===== config.mk =====
export PLATFORM = ihp-sg13g2
export DESIGN_NAME = alu_flag_wb
export DESIGN_NICKNAME = d
export VERILOG_FILES = /design/src/rtl/alu_flag_wb.sv
export SDC_FILE = /design/constraint.sdc
export NUM_CORES = 1
export LEC_CHECK = 0
export BUFFER_PORTS_ARGS = -buffer_cell sg13g2_buf_4
export CAP_MARGIN = 20
export CELL_PAD_IN_SITES_DETAIL_PLACEMENT = 0
export CELL_PAD_IN_SITES_GLOBAL_PLACEMENT = 2
export CORE_ASPECT_RATIO = 1.25
export CORE_MARGIN = 24
export CORE_UTILIZATION = 35
export CTS_CLUSTER_DIAMETER = 120
export DETAILED_ROUTE_END_ITERATION = 8
export PLACE_DENSITY = 0.74
export SYNTH_ARGS = -nofsm -noshare
export SYNTH_HDL_FRONTEND = slang
export SYNTH_SLANG_ARGS = --single-unit

===== constraint.sdc =====
create_clock -name clk -period 1.1 [get_ports clk]
set_input_delay 0 -clock clk [delete_from_list [all_inputs] [get_ports clk]]
set_output_delay 0 -clock clk [all_outputs]
set_load 0.03 [all_outputs]

===== src/rtl/alu_flag_wb.sv =====
// alu_flag_wb: ALU writeback stage with a 2-entry result FIFO, Z/N/V flags and overflow bookkeeping.
module alu_flag_wb #(
  parameter int CNT_W = 8
) (
  input  logic             clk,
  input  logic             rst_n,
  input  logic             in_valid,
  output logic             in_ready,
  input  logic [3:0]       in_result,
  input  logic             in_err,
  input  logic [1:0]       in_opcode,
  output logic             out_valid,
  input  logic             out_ready,
  output logic [3:0]       out_result,
  output logic             out_err,
  output logic             flag_z,
  output logic             flag_n,
  output logic             flag_v,
  output logic [CNT_W-1:0] ovf_cnt,
  output logic             bad_err,
  input  logic             clr_err
);
  localparam int DEPTH = 2;
  typedef enum logic [1:0] {EMPTY = 2'd0, ONE = 2'd1, FULL = 2'd2} state_t;
  state_t     state, state_nx;
  logic [4:0] mem [DEPTH];
  logic       wr_ptr, rd_ptr, push, pop;
  // ready comes from registered occupancy only, so a full buffer ignores a same-cycle pop
  assign in_ready  = state != FULL;
  assign out_valid = state != EMPTY;
  assign push      = in_valid && in_ready;
  assign pop       = out_valid && out_ready;
  assign {out_result, out_err} = mem[rd_ptr];
  always_comb begin
    state_nx = state;
    state_nx = (push && !pop) ? state_t'(state + 2'd1) :
               (pop && !push) ? state_t'(state - 2'd1) : state;
  end
  always_ff @(posedge clk or negedge rst_n) begin
    if (!rst_n) begin
      state   <= EMPTY;
      mem     <= '{default: '0};
      wr_ptr  <= 1'b0;
      rd_ptr  <= 1'b0;
      flag_z  <= 1'b0;
      flag_n  <= 1'b0;
      flag_v  <= 1'b0;
      ovf_cnt <= '0;
      bad_err <= 1'b0;
    end else begin
      state <= state_nx;
      if (push) begin
        mem[wr_ptr] <= {in_result, in_err};
        wr_ptr      <= ~wr_ptr;
        flag_z      <= in_result == 4'b0000;
        if (in_opcode[1]) begin
          flag_n <= in_result[3];
          flag_v <= in_err;
        end
      end
      if (pop) rd_ptr <= ~rd_ptr;
      if (clr_err) begin
        ovf_cnt <= '0;
        bad_err <= 1'b0;
      end else begin
        if (push && in_opcode[1] && in_err && ovf_cnt != '1) ovf_cnt <= ovf_cnt + 1'b1;
        if (push && !in_opcode[1] && in_err) bad_err <= 1'b1;
      end
    end
  end
endmodule


==> results by group, run 1 <==
Route
  • Pre-antenna DRT Iters: 4
  • Detailed Route WL: 4.27 mm
  • DRC: 0
  • Vias per cell: between 6 and 7
  • Vias: 931
  • ANT nets after route: 0
  • DR WL/cell: between 20 and 30 µm
  • Initial DRC count: 88

Layout
  • Filler Cells Inserted: approximately 380
  • Nets@finish: around 170
  • Area of the multi-input gates: around 930 µm²
  • Post-route insts no fill: 155
  • Sequential cell area: around 0.0013 mm²
  • Layout cell share with drive strength beyond 1: 25.8%
  • Fin area: 0.00286 mm²
  • Area delta synth->final: 26.4%
  • # diodes: 0

Synth
  • Post-Synthesis Cells: between 100 and 150
  • Simple-gate share of the synthesized area: about 19%
  • Sequential area share after synthesis: between 50% and 60%
  • Mux cell area share after synthesis: 15.2%
  • Main area contributors after synthesis: dfrbpq_1, mux2_1, a21oi_1
  • Avg Inst Size Synth: about 20 µm²
  • Post-synthesis share of cell area spent on xor and xnor gates: ~1.3%
  • Main synth FF type: dfrbpq_1
  • Count leader, synth: dfrbpq_1
  • Top post-synthesis cells by count: dfrbpq_1, mux2_1, a21oi_1, nand2_1
  • Largest family of logic cells by synthesized area: simple AND/OR/NAND/NOR gates
  • Compound-Gate Fraction of Synth Area: 5.21%
  • Syn Nets: 122
  • Unique masters post-synth: 27
  • Area leader, netlist: dfrbpq_1
  • Top cell type's share of synthesized area: 56.2%
  • Synthesis Warnings: 1
  • Mapped cell area: 0.00226 mm²
  • #FFs+latches synth: 26

Placed design
  • GPL Wtd Cong: between 0.5 and 0.6
  • Hpwl dp: 3.29 mm
  • IO Port Bufs: 29
  • Placed Area: approximately 0.0027 mm²
  • Cell Count Post-Placement: 142

Timing
  • Unrepaired setup endpoints after global routing: no
  • Max Clock Freq: roughly 980 MHz
  • Relative slew margins: around nine tenths
  • Tcrit/Tclk final: slightly above 90%
  • Hold Vio Cnt, Final: 0
  • Max-fanout violation count: 0
  • Setup TNS Final: 0 ns
  • Final Skew: roughly 0.0055 ns
  • Fin crit period: 1.03 ns
  • Hold slack: between 0.006 and 0.007 ns
  • Actual slew at the worst max-slew pin: 0.221 ns
  • Fin. max-slew vios: 0
  • Final setup fails: 0

Die
  • Ports: 31
  • Starting Density: a little over a third
  • Die area: around 0.017 mm²
  • Chip width: 120 µm
  • Core box area: just over 0.006 mm²
  • Die Y: 138 µm
  • Rows: 23
  • Tap cells: 0

Power and ir drop
  • Seq pwr share: about three fifths
  • Leakage: approximately 220 nW
  • Sw frac: a little under a quarter
  • P_int: approximately 2.3 mW
  • Logic pwr share: approximately 28%
  • Switching pwr: about 0.69 mW
  • Power Dens Cells: 1030 mW/mm²
  • Clock network power share: 12.8%
  • VDD IR max: ~0.0036 V

Global route
  • Pin count of the biggest net entering global routing: 9
  • GRT Total Usage: under 10%
  • First-pass GRT wire length: roughly 6.9 mm
  • Vias in the first global route: around 1000
  • Grt ovf: 0
  • Antenna violations before repair: 0

Setup path
  • Worst path arrival time: approximately 1.1 ns
  • FF-to-FF path depth: 5
  • Worst Path Required: 1.17 ns
  • Maximum fanout along the worst path: 7
  • Worst setup EP type: flip-flop
  • CP Launch Type: flip-flop
  • FF-to-FF setup slack: around 0.075 ns
  • CP Class: flip-flop to flip-flop

Hold path
  • Worst Hold Class: primary input to async pin

Clock tree
  • Htree depth: 2
  • Clock root cell: buf_4
  • CTS tree: built
  • Total CTS buffers: 5
  • Clock Latency Late Sink: ~0.20 ns
  • Clock Path Buffers: 2
  • Clock Sink Count: 26
  • Reg clk slew, reported paths: ~0.05 ns
  • Post-CTS sizing: 0

Run
  • MaxCap Viol Count: 0

Outcome
  • Outcome: finished clean
[power groups by stage]
stage,Sequential [mW],Combinational (mW),Clock (mW)
after floorplan,1.74,0.528,0
after CTS,1.75,0.851,0.391
after global routing,1.77,0.898,0.431
after global placement,1.76,0.824,0
after detailed placement,1.77,0.835,0
final,1.74,0.832,0.378
[metrics by stage]
stage	power (mW)	setup slack (ns)	utilization [%]
floorplan	2.27	0.0808	-
global placement	2.58	0.119	43.2
detailed placement	2.60	0.0866	43.2
CTS	2.99	0.0698	45.9
global route	3.10	0.0143	46.0
finish	2.95	0.0749	46.0
[per-layer routing]
metal | wire length, µm | GRT usage (%) | vias to the layer above
Metal1 | - | - | 500
Metal2 | 2360 | 9.62 | 429
Metal3 | 1900 | 6.11 | 2
Metal4 | 3 | 0 | 0
Metal5 | 0 | 0 | -
[flip-flops by register name, summed over array words and instances (netlist names)]
name	cells
state	2
flag_z	1
bad_err	1
flag_v	1
flag_n	1
ovf_cnt	8
rd_ptr	1
wr_ptr	1
mem	10
[worst paths after layout]
kind                       startpoint         end
setup / recovery             state[0]  ovf_cnt[2]
min in group clk               in_err      mem[0]
setup reg to reg             state[0]  ovf_cnt[2]
max in group asynchronous       rst_n    state[1]
hold / removal                  rst_n  ovf_cnt[2]
hold reg to reg               bad_err     bad_err
[cells in the final DEF, fill, tap and decap left out, types with 5 or more instances in the layout]
master	synthesis	layout
nand2_1	7	7
buf_4	0	34
nor2b_1	5	5
dfrbpq_1	26	26
mux2_1	19	19
a21oi_1	7	7
dlygate4sd3_1	0	5
nor3_1	5	5
buf_1	2	7
inv_1	3	5
[what timing repair did]
| item | 4_1_cts | 5_1_grt |
|---|---|---|
| hold endpoints to repair | 9 | 0 |
| hold buffers | 5 | 0 |
| setup buffers | 0 | 1 |
| setup endpoints to repair | 0 | 1 |
[worst max-delay path, cell delays in order (launching register included)]
cell and delay [ns]:
dfrbpq_1 0.18, nand2b_2 0.10, and4_2 0.24, buf_1 0.17, a21oi_1 0.09, nor3_1 0.10
[area by class of cell]
| type | count | area share (%) |
|---|---|---|
| Inverter | 3 | 0.570 |
| Clock inverter | 2 | 0.380 |
| Sequential cell | 26 | 44.5 |
| Timing Repair Buffer | 42 | 19.6 |
| Clock buffer | 5 | 2.53 |
| Multi-Input combinational cell | 77 | 32.4 |
[cells by family after synthesis]
| logic type | Yosys count |
|---|---|
| mux | 19 |
| buf+inv | 7 |
| compound gates | 12 |
| flops | 26 |
| simple gates | 44 |
| xor+xnor | 2 |
(Power assumes the default switching activity.)
==> inputs of run 2 (changes only) <==
Settings changed: RECOVER_POWER from default to 100, SKIP_CTS_REPAIR_TIMING from default to 1.
==> results by group, run 2 (synthesis gave the netlist of run 1 again) <==
Timing
  • Max-fanout violation count: 0
  • Setup TNS Final: 0 ns
  • Actual slew at the worst max-slew pin: approximately 0.32 ns
  • Unrepaired setup endpoints after global routing: no
  • Tcrit/Tclk final: ~93%
  • Final setup fails: 0
  • Max Clock Freq: 974 MHz
  • Hold slack: roughly 0.008 ns
  • Fin. max-slew vios: 0
  • Relative slew margins: 87.4%
  • Fin crit period: around 1.0 ns
  • Hold Vio Cnt, Final: 0
  • Final Skew: 0.00543 ns

Setup path
  • CP Launch Type: flip-flop
  • Worst Setup SP: state[0]
  • Worst Path Required: ~1.2 ns
  • CP Class: flip-flop to flip-flop
  • FF-to-FF setup slack: 0.07 ns
  • Worst path arrival time: between 1 and 1.5 ns
  • Worst R2R Start: state[0]
  • Worst setup EP type: flip-flop
  • Maximum fanout along the worst path: 7

Run
  • MaxCap Viol Count: 0

Power and ir drop
  • Leakage: 230 nW
  • VDD IR max: 0.00403 V
  • Power Dens Cells: approximately 1000 mW/mm²

Route
  • DRC: 0
  • Detailed Route WL: around 4.3 mm
  • DR WL/cell: between 20 and 30 µm
  • DR top layer: Metal4
  • Vias per cell: slightly below 6
  • Initial DRC count: just over 80
  • Vias: roughly 920
  • Pre-antenna DRT Iters: 4
  • Metal4 wire length: 3 µm
  • ANT nets after route: 0
  • Metal3 routed WL: about 1.9 mm
  • WL Metal2: 2.38 mm

Die
  • Die Y: approximately 140 µm
  • Ports: 31
  • Rows: 23
  • Tap cells: 0
  • Core box area: about 0.0062 mm²
  • Die area: around 0.017 mm²
  • Chip width: around 120 µm
  • Starting Density: between 30 and 40%

Layout
  • Most common cell after layout, fill and taps aside: buf_1
  • Most flops, register: mem
  • Commonest non-fill, non-tap cells in the layout: buf_1, dfrbpq_1, mux2_1, buf_4, nand2_1
  • Layout cell share with drive strength beyond 1: 11.6%
  • Nets@finish: roughly 170
  • # diodes: 0
  • Max FFs per register: 10
  • Regs by FF count: mem (10), ovf_cnt (8), state (2)
  • Area delta synth->final: 20.0%

Global route
  • Pin count of the biggest net entering global routing: 9
  • Grt ovf: 0
  • First-pass GRT wire length: just under 7 mm
  • Antenna violations before repair: 0
  • Vias in the first global route: 976
  • GRT Total Usage: under 10%

Clock tree
  • Reg clk slew, reported paths: 0.05 ns
  • Clock Path Buffers: 2
  • Total CTS buffers: 5
  • Clock Latency Late Sink: 0.20 ns
  • Htree depth: 2
  • Clock root cell: buf_4
  • CTS tree: built
  • Clock Sink Count: 26

Placed design
  • Hpwl dp: between 3 and 4 mm
  • GPL Wtd Cong: 0.510
  • IO Port Bufs: 29

Hold path
  • Worst Hold Class: primary input to flip-flop
  • Worst Hold Launch: in_err

Outcome
  • Outcome: finished clean
[run 2: changes by cell type in the layout (fill, tap and decap cells not counted)]
| cell | delta |
|---|---|
| buf_1 | +20 |
| buf_4 | -19 |
| nor2_2 | -1 |
| buf_2 | -1 |
| nand2_2 | -1 |
| nand2_1 | +1 |
| nor2_1 | +1 |
[run 2: worst max-delay path: stages (launching register included)]
cell and delay, ns:
dfrbpq_1 0.18, nand2b_2 0.10, and4_2 0.24, buf_1 0.17, a21oi_1 0.09, nor3_1 0.10
[run 2: final timing paths]
check,to,cells past startpoint
setup / recovery,ovf_cnt[2],5
hold / removal,mem[0],2
setup reg to reg,ovf_cnt[2],5
hold reg to reg,bad_err,2
max in group asynchronous,mem[6],2
min in group asynchronous,ovf_cnt[2],1
[run 2: per-stage QoR]
stage                     area, µm²  cells  total power, mW  utilization (%)  setup slack, ns
after floorplan                2260    110             2.27                -           0.0808
after global placement         2690    142             2.58             43.2            0.119
after detailed placement       2690    142             2.60             43.2           0.0866
after CTS                      2770    149             2.98             44.6           0.0698
after global routing           2720    155             2.98             43.7           0.0109
final                          2720    155             2.82             43.7           0.0732
[run 2: final cells by class]
class,count,area (µm²)
Fill cell,392,3500
Sequential cell,26,1270
Multi-Input combinational cell,77,920
Timing Repair Buffer,42,423
Clock buffer,5,72.6
Inverter,3,16.3
Clock inverter,2,10.9
[run 2: layer usage]
layer | global-route usage, % | vias to the layer above
Metal3 | 6.07 | 2
Metal1 | - | 500
Metal4 | 0 | 0
Metal5 | 0 | -
Metal2 | 9.50 | 421
[run 2: power breakdown]
group          internal [mW]  switching, mW
logic                  0.356          0.354
registers               1.63          0.110
clock network          0.174          0.203
total                   2.16          0.667
==> inputs of run 3 (changes only) <==
--- a/config.mk
+++ b/config.mk
@@ -19,2 +19,3 @@
 export SKIP_CTS_REPAIR_TIMING = 1
+export SLEW_MARGIN = 10
 export SYNTH_ARGS = -nofsm -noshare
==> constraint.sdc (replaced) <==
create_clock -name clk -period 1.1 [get_ports clk]
set_input_delay 0.11 -clock clk [delete_from_list [all_inputs] [get_ports clk]]
set_output_delay 0.11 -clock clk [all_outputs]
set_load 0.03 [all_outputs]
==> results by group, run 3 (synthesis gave the netlist of run 1 again) <==
Die
  • Rows: 23
  • Tap cells: 0
  • Starting Density: ~36%
  • Chip width: about 120 µm
  • Ports: 31
  • Die Y: 138 µm
  • Die area: roughly 0.017 mm²
  • Core box area: slightly above 0.006 mm²

Power and ir drop
  • Switching pwr: about 0.67 mW
  • Power Dens Cells: 1070 mW/mm²
  • Clock network power share: 13.3%
  • Seq pwr share: between 60% and 70%
  • VDD IR max: 0.00311 V
  • P_int: about 2.1 mW
  • Sw frac: around a quarter
  • Leakage: about 240 nW
  • Logic pwr share: approximately 25%

Setup path
  • CP max stage delay: between 0.2 and 0.25 ns
  • Worst path arrival time: 1.06 ns
  • Worst path cell trace: nand2b_2, and4_2, buf_1, a21oi_1, nor3_1
  • Largest delay share family, worst path: simple AND/OR/NAND/NOR gates
  • CP Class: flip-flop to flip-flop
  • WP buf/inv: 1
  • CP Launch Type: flip-flop
  • Worst setup EP type: flip-flop
  • Maximum fanout along the worst path: 7
  • Worst Path Required: about 1.2 ns
  • Critical path's slowest cell: and4_2

Route
  • Pre-antenna DRT Iters: 3
  • ANT nets after route: 0
  • Initial DRC count: 44
  • Vias per cell: 5.97
  • DRC: 0
  • Metal3 routed WL: 1.88 mm
  • Metal4 wire length: roughly 6 µm
  • WL Metal2: 2.43 mm
  • DR WL/cell: around 29 µm
  • Detailed Route WL: ~4.3 mm
  • Vias: between 800 and 900

Layout
  • Final core occ: ~42%
  • Max FFs per register: 10
  • Regs by FF count: mem (10), ovf_cnt (8), state (2)
  • Filler Cells Inserted: between 300 and 400
  • Nets@finish: roughly 160
  • Area delta synth->final: 16.3%
  • Commonest non-fill, non-tap cells in the layout: buf_1, dfrbpq_1, mux2_1, buf_4
  • Most common cell after layout, fill and taps aside: buf_1
  • Most flops, register: mem
  • Layout cell share with drive strength beyond 1: roughly an eighth
  • # diodes: 0

Clock tree
  • Total CTS buffers: 5
  • Clock Path Buffers: 2
  • Clock root cell: buf_4
  • Clock Sink Count: 26
  • Htree depth: 2
  • CTS tree: built
  • Reg clk slew, reported paths: 0.05 ns
  • Clock Latency Late Sink: roughly 0.2 ns

Timing
  • Max Clock Freq: between 1000 and 1500 MHz
  • Hold Vio Cnt, Final: 0
  • Relative slew margins: between 90% and 100%
  • Unrepaired setup endpoints after global routing: no
  • Final worst slack: 0.110 ns
  • Tcrit/Tclk final: between 90% and 100%
  • Fin. max-slew vios: 0
  • Final Skew: ~0.0023 ns
  • Fin crit period: between 0.9 and 1 ns
  • Max-fanout violation count: 0
  • Setup TNS Final: 0 ns
  • Hold slack: about 0.075 ns
  • Final setup fails: 0
  • Actual slew at the worst max-slew pin: 0.211 ns

Global route
  • GRT Total Usage: approximately 3.8%
  • Vias in the first global route: slightly above 1000
  • Antenna violations before repair: 0
  • Pin count of the biggest net entering global routing: 9
  • Grt ovf: 0
  • First-pass GRT wire length: just under 7 mm

Placed design
  • IO Port Bufs: 29
  • Dpl ws: ~0.11 ns
  • Hpwl dp: roughly 3.4 mm
  • GPL Wtd Cong: roughly 0.50

Outcome
  • Outcome: finished clean

Hold path
  • Worst Hold Class: primary input to flip-flop

Run
  • MaxCap Viol Count: 0
-- run 3: cell types whose count changed in the layout (fill, tap and decap cells not counted), sizes merged --
cell	previous run	this run
dlygate4sd3	5	0
-- run 3: area by class of cell --
| type | count | area, µm² | area share [%] |
|---|---|---|---|
| flip-flops and latches | 26 | 1270 | 48.3 |
| clock inverters | 2 | 10.9 | 0.413 |
| multi-input cells | 77 | 927 | 35.2 |
| clock buffers | 5 | 72.6 | 2.75 |
| repair buffers | 37 | 334 | 12.7 |
| inverters | 3 | 16.3 | 0.620 |
-- run 3: worst reg2reg max path, stage delays in order (launching register included) --
cell      delay (ns)
dfrbpq_1        0.19
nand2b_2        0.09
and4_2          0.24
buf_1           0.17
a21oi_1         0.09
nor3_1          0.09
-- run 3: metrics by stage --
step / area [µm²] / total power [mW] / instances
after floorplan: 2260 / 2.27 / 110
after global placement: 2700 / 2.59 / 143
after detailed placement: 2700 / 2.61 / 143
after CTS: 2780 / 2.98 / 150
after global routing: 2630 / 2.96 / 150
final: 2630 / 2.82 / 150
-- run 3: routing by layer --
metal | vias to the layer above | part of all wire (%) | global-route usage [%]
Metal5 | - | 0 | 0
Metal4 | 0 | 0.14 | 0
Metal3 | 2 | 44 | 5.63
Metal2 | 400 | 56 | 10.2
Metal1 | 494 | - | -
-- run 3: path summary, 6_finish.rpt --
path | start | to | slack (ns) | cells after the start
min reg2reg | bad_err | bad_err | 0.30 | 2
min | clr_err | ovf_cnt[4] | 0.07 | 2
min in group asynchronous | rst_n | ovf_cnt[2] | 0.18 | 1
max reg2reg | state[0] | ovf_cnt[3] | 0.11 | 5
max in group asynchronous | rst_n | mem[7] | 0.64 | 2
max | state[0] | ovf_cnt[3] | 0.11 | 5
-- run 3: power groups by stage --
stage / logic [mW] / clock network, mW / registers [mW]
after floorplan: 0.528 / 0 / 1.74
after CTS: 0.841 / 0.389 / 1.75
after detailed placement: 0.833 / 0 / 1.77
after global placement: 0.828 / 0 / 1.76
after global routing: 0.761 / 0.426 / 1.77
final: 0.696 / 0.374 / 1.74
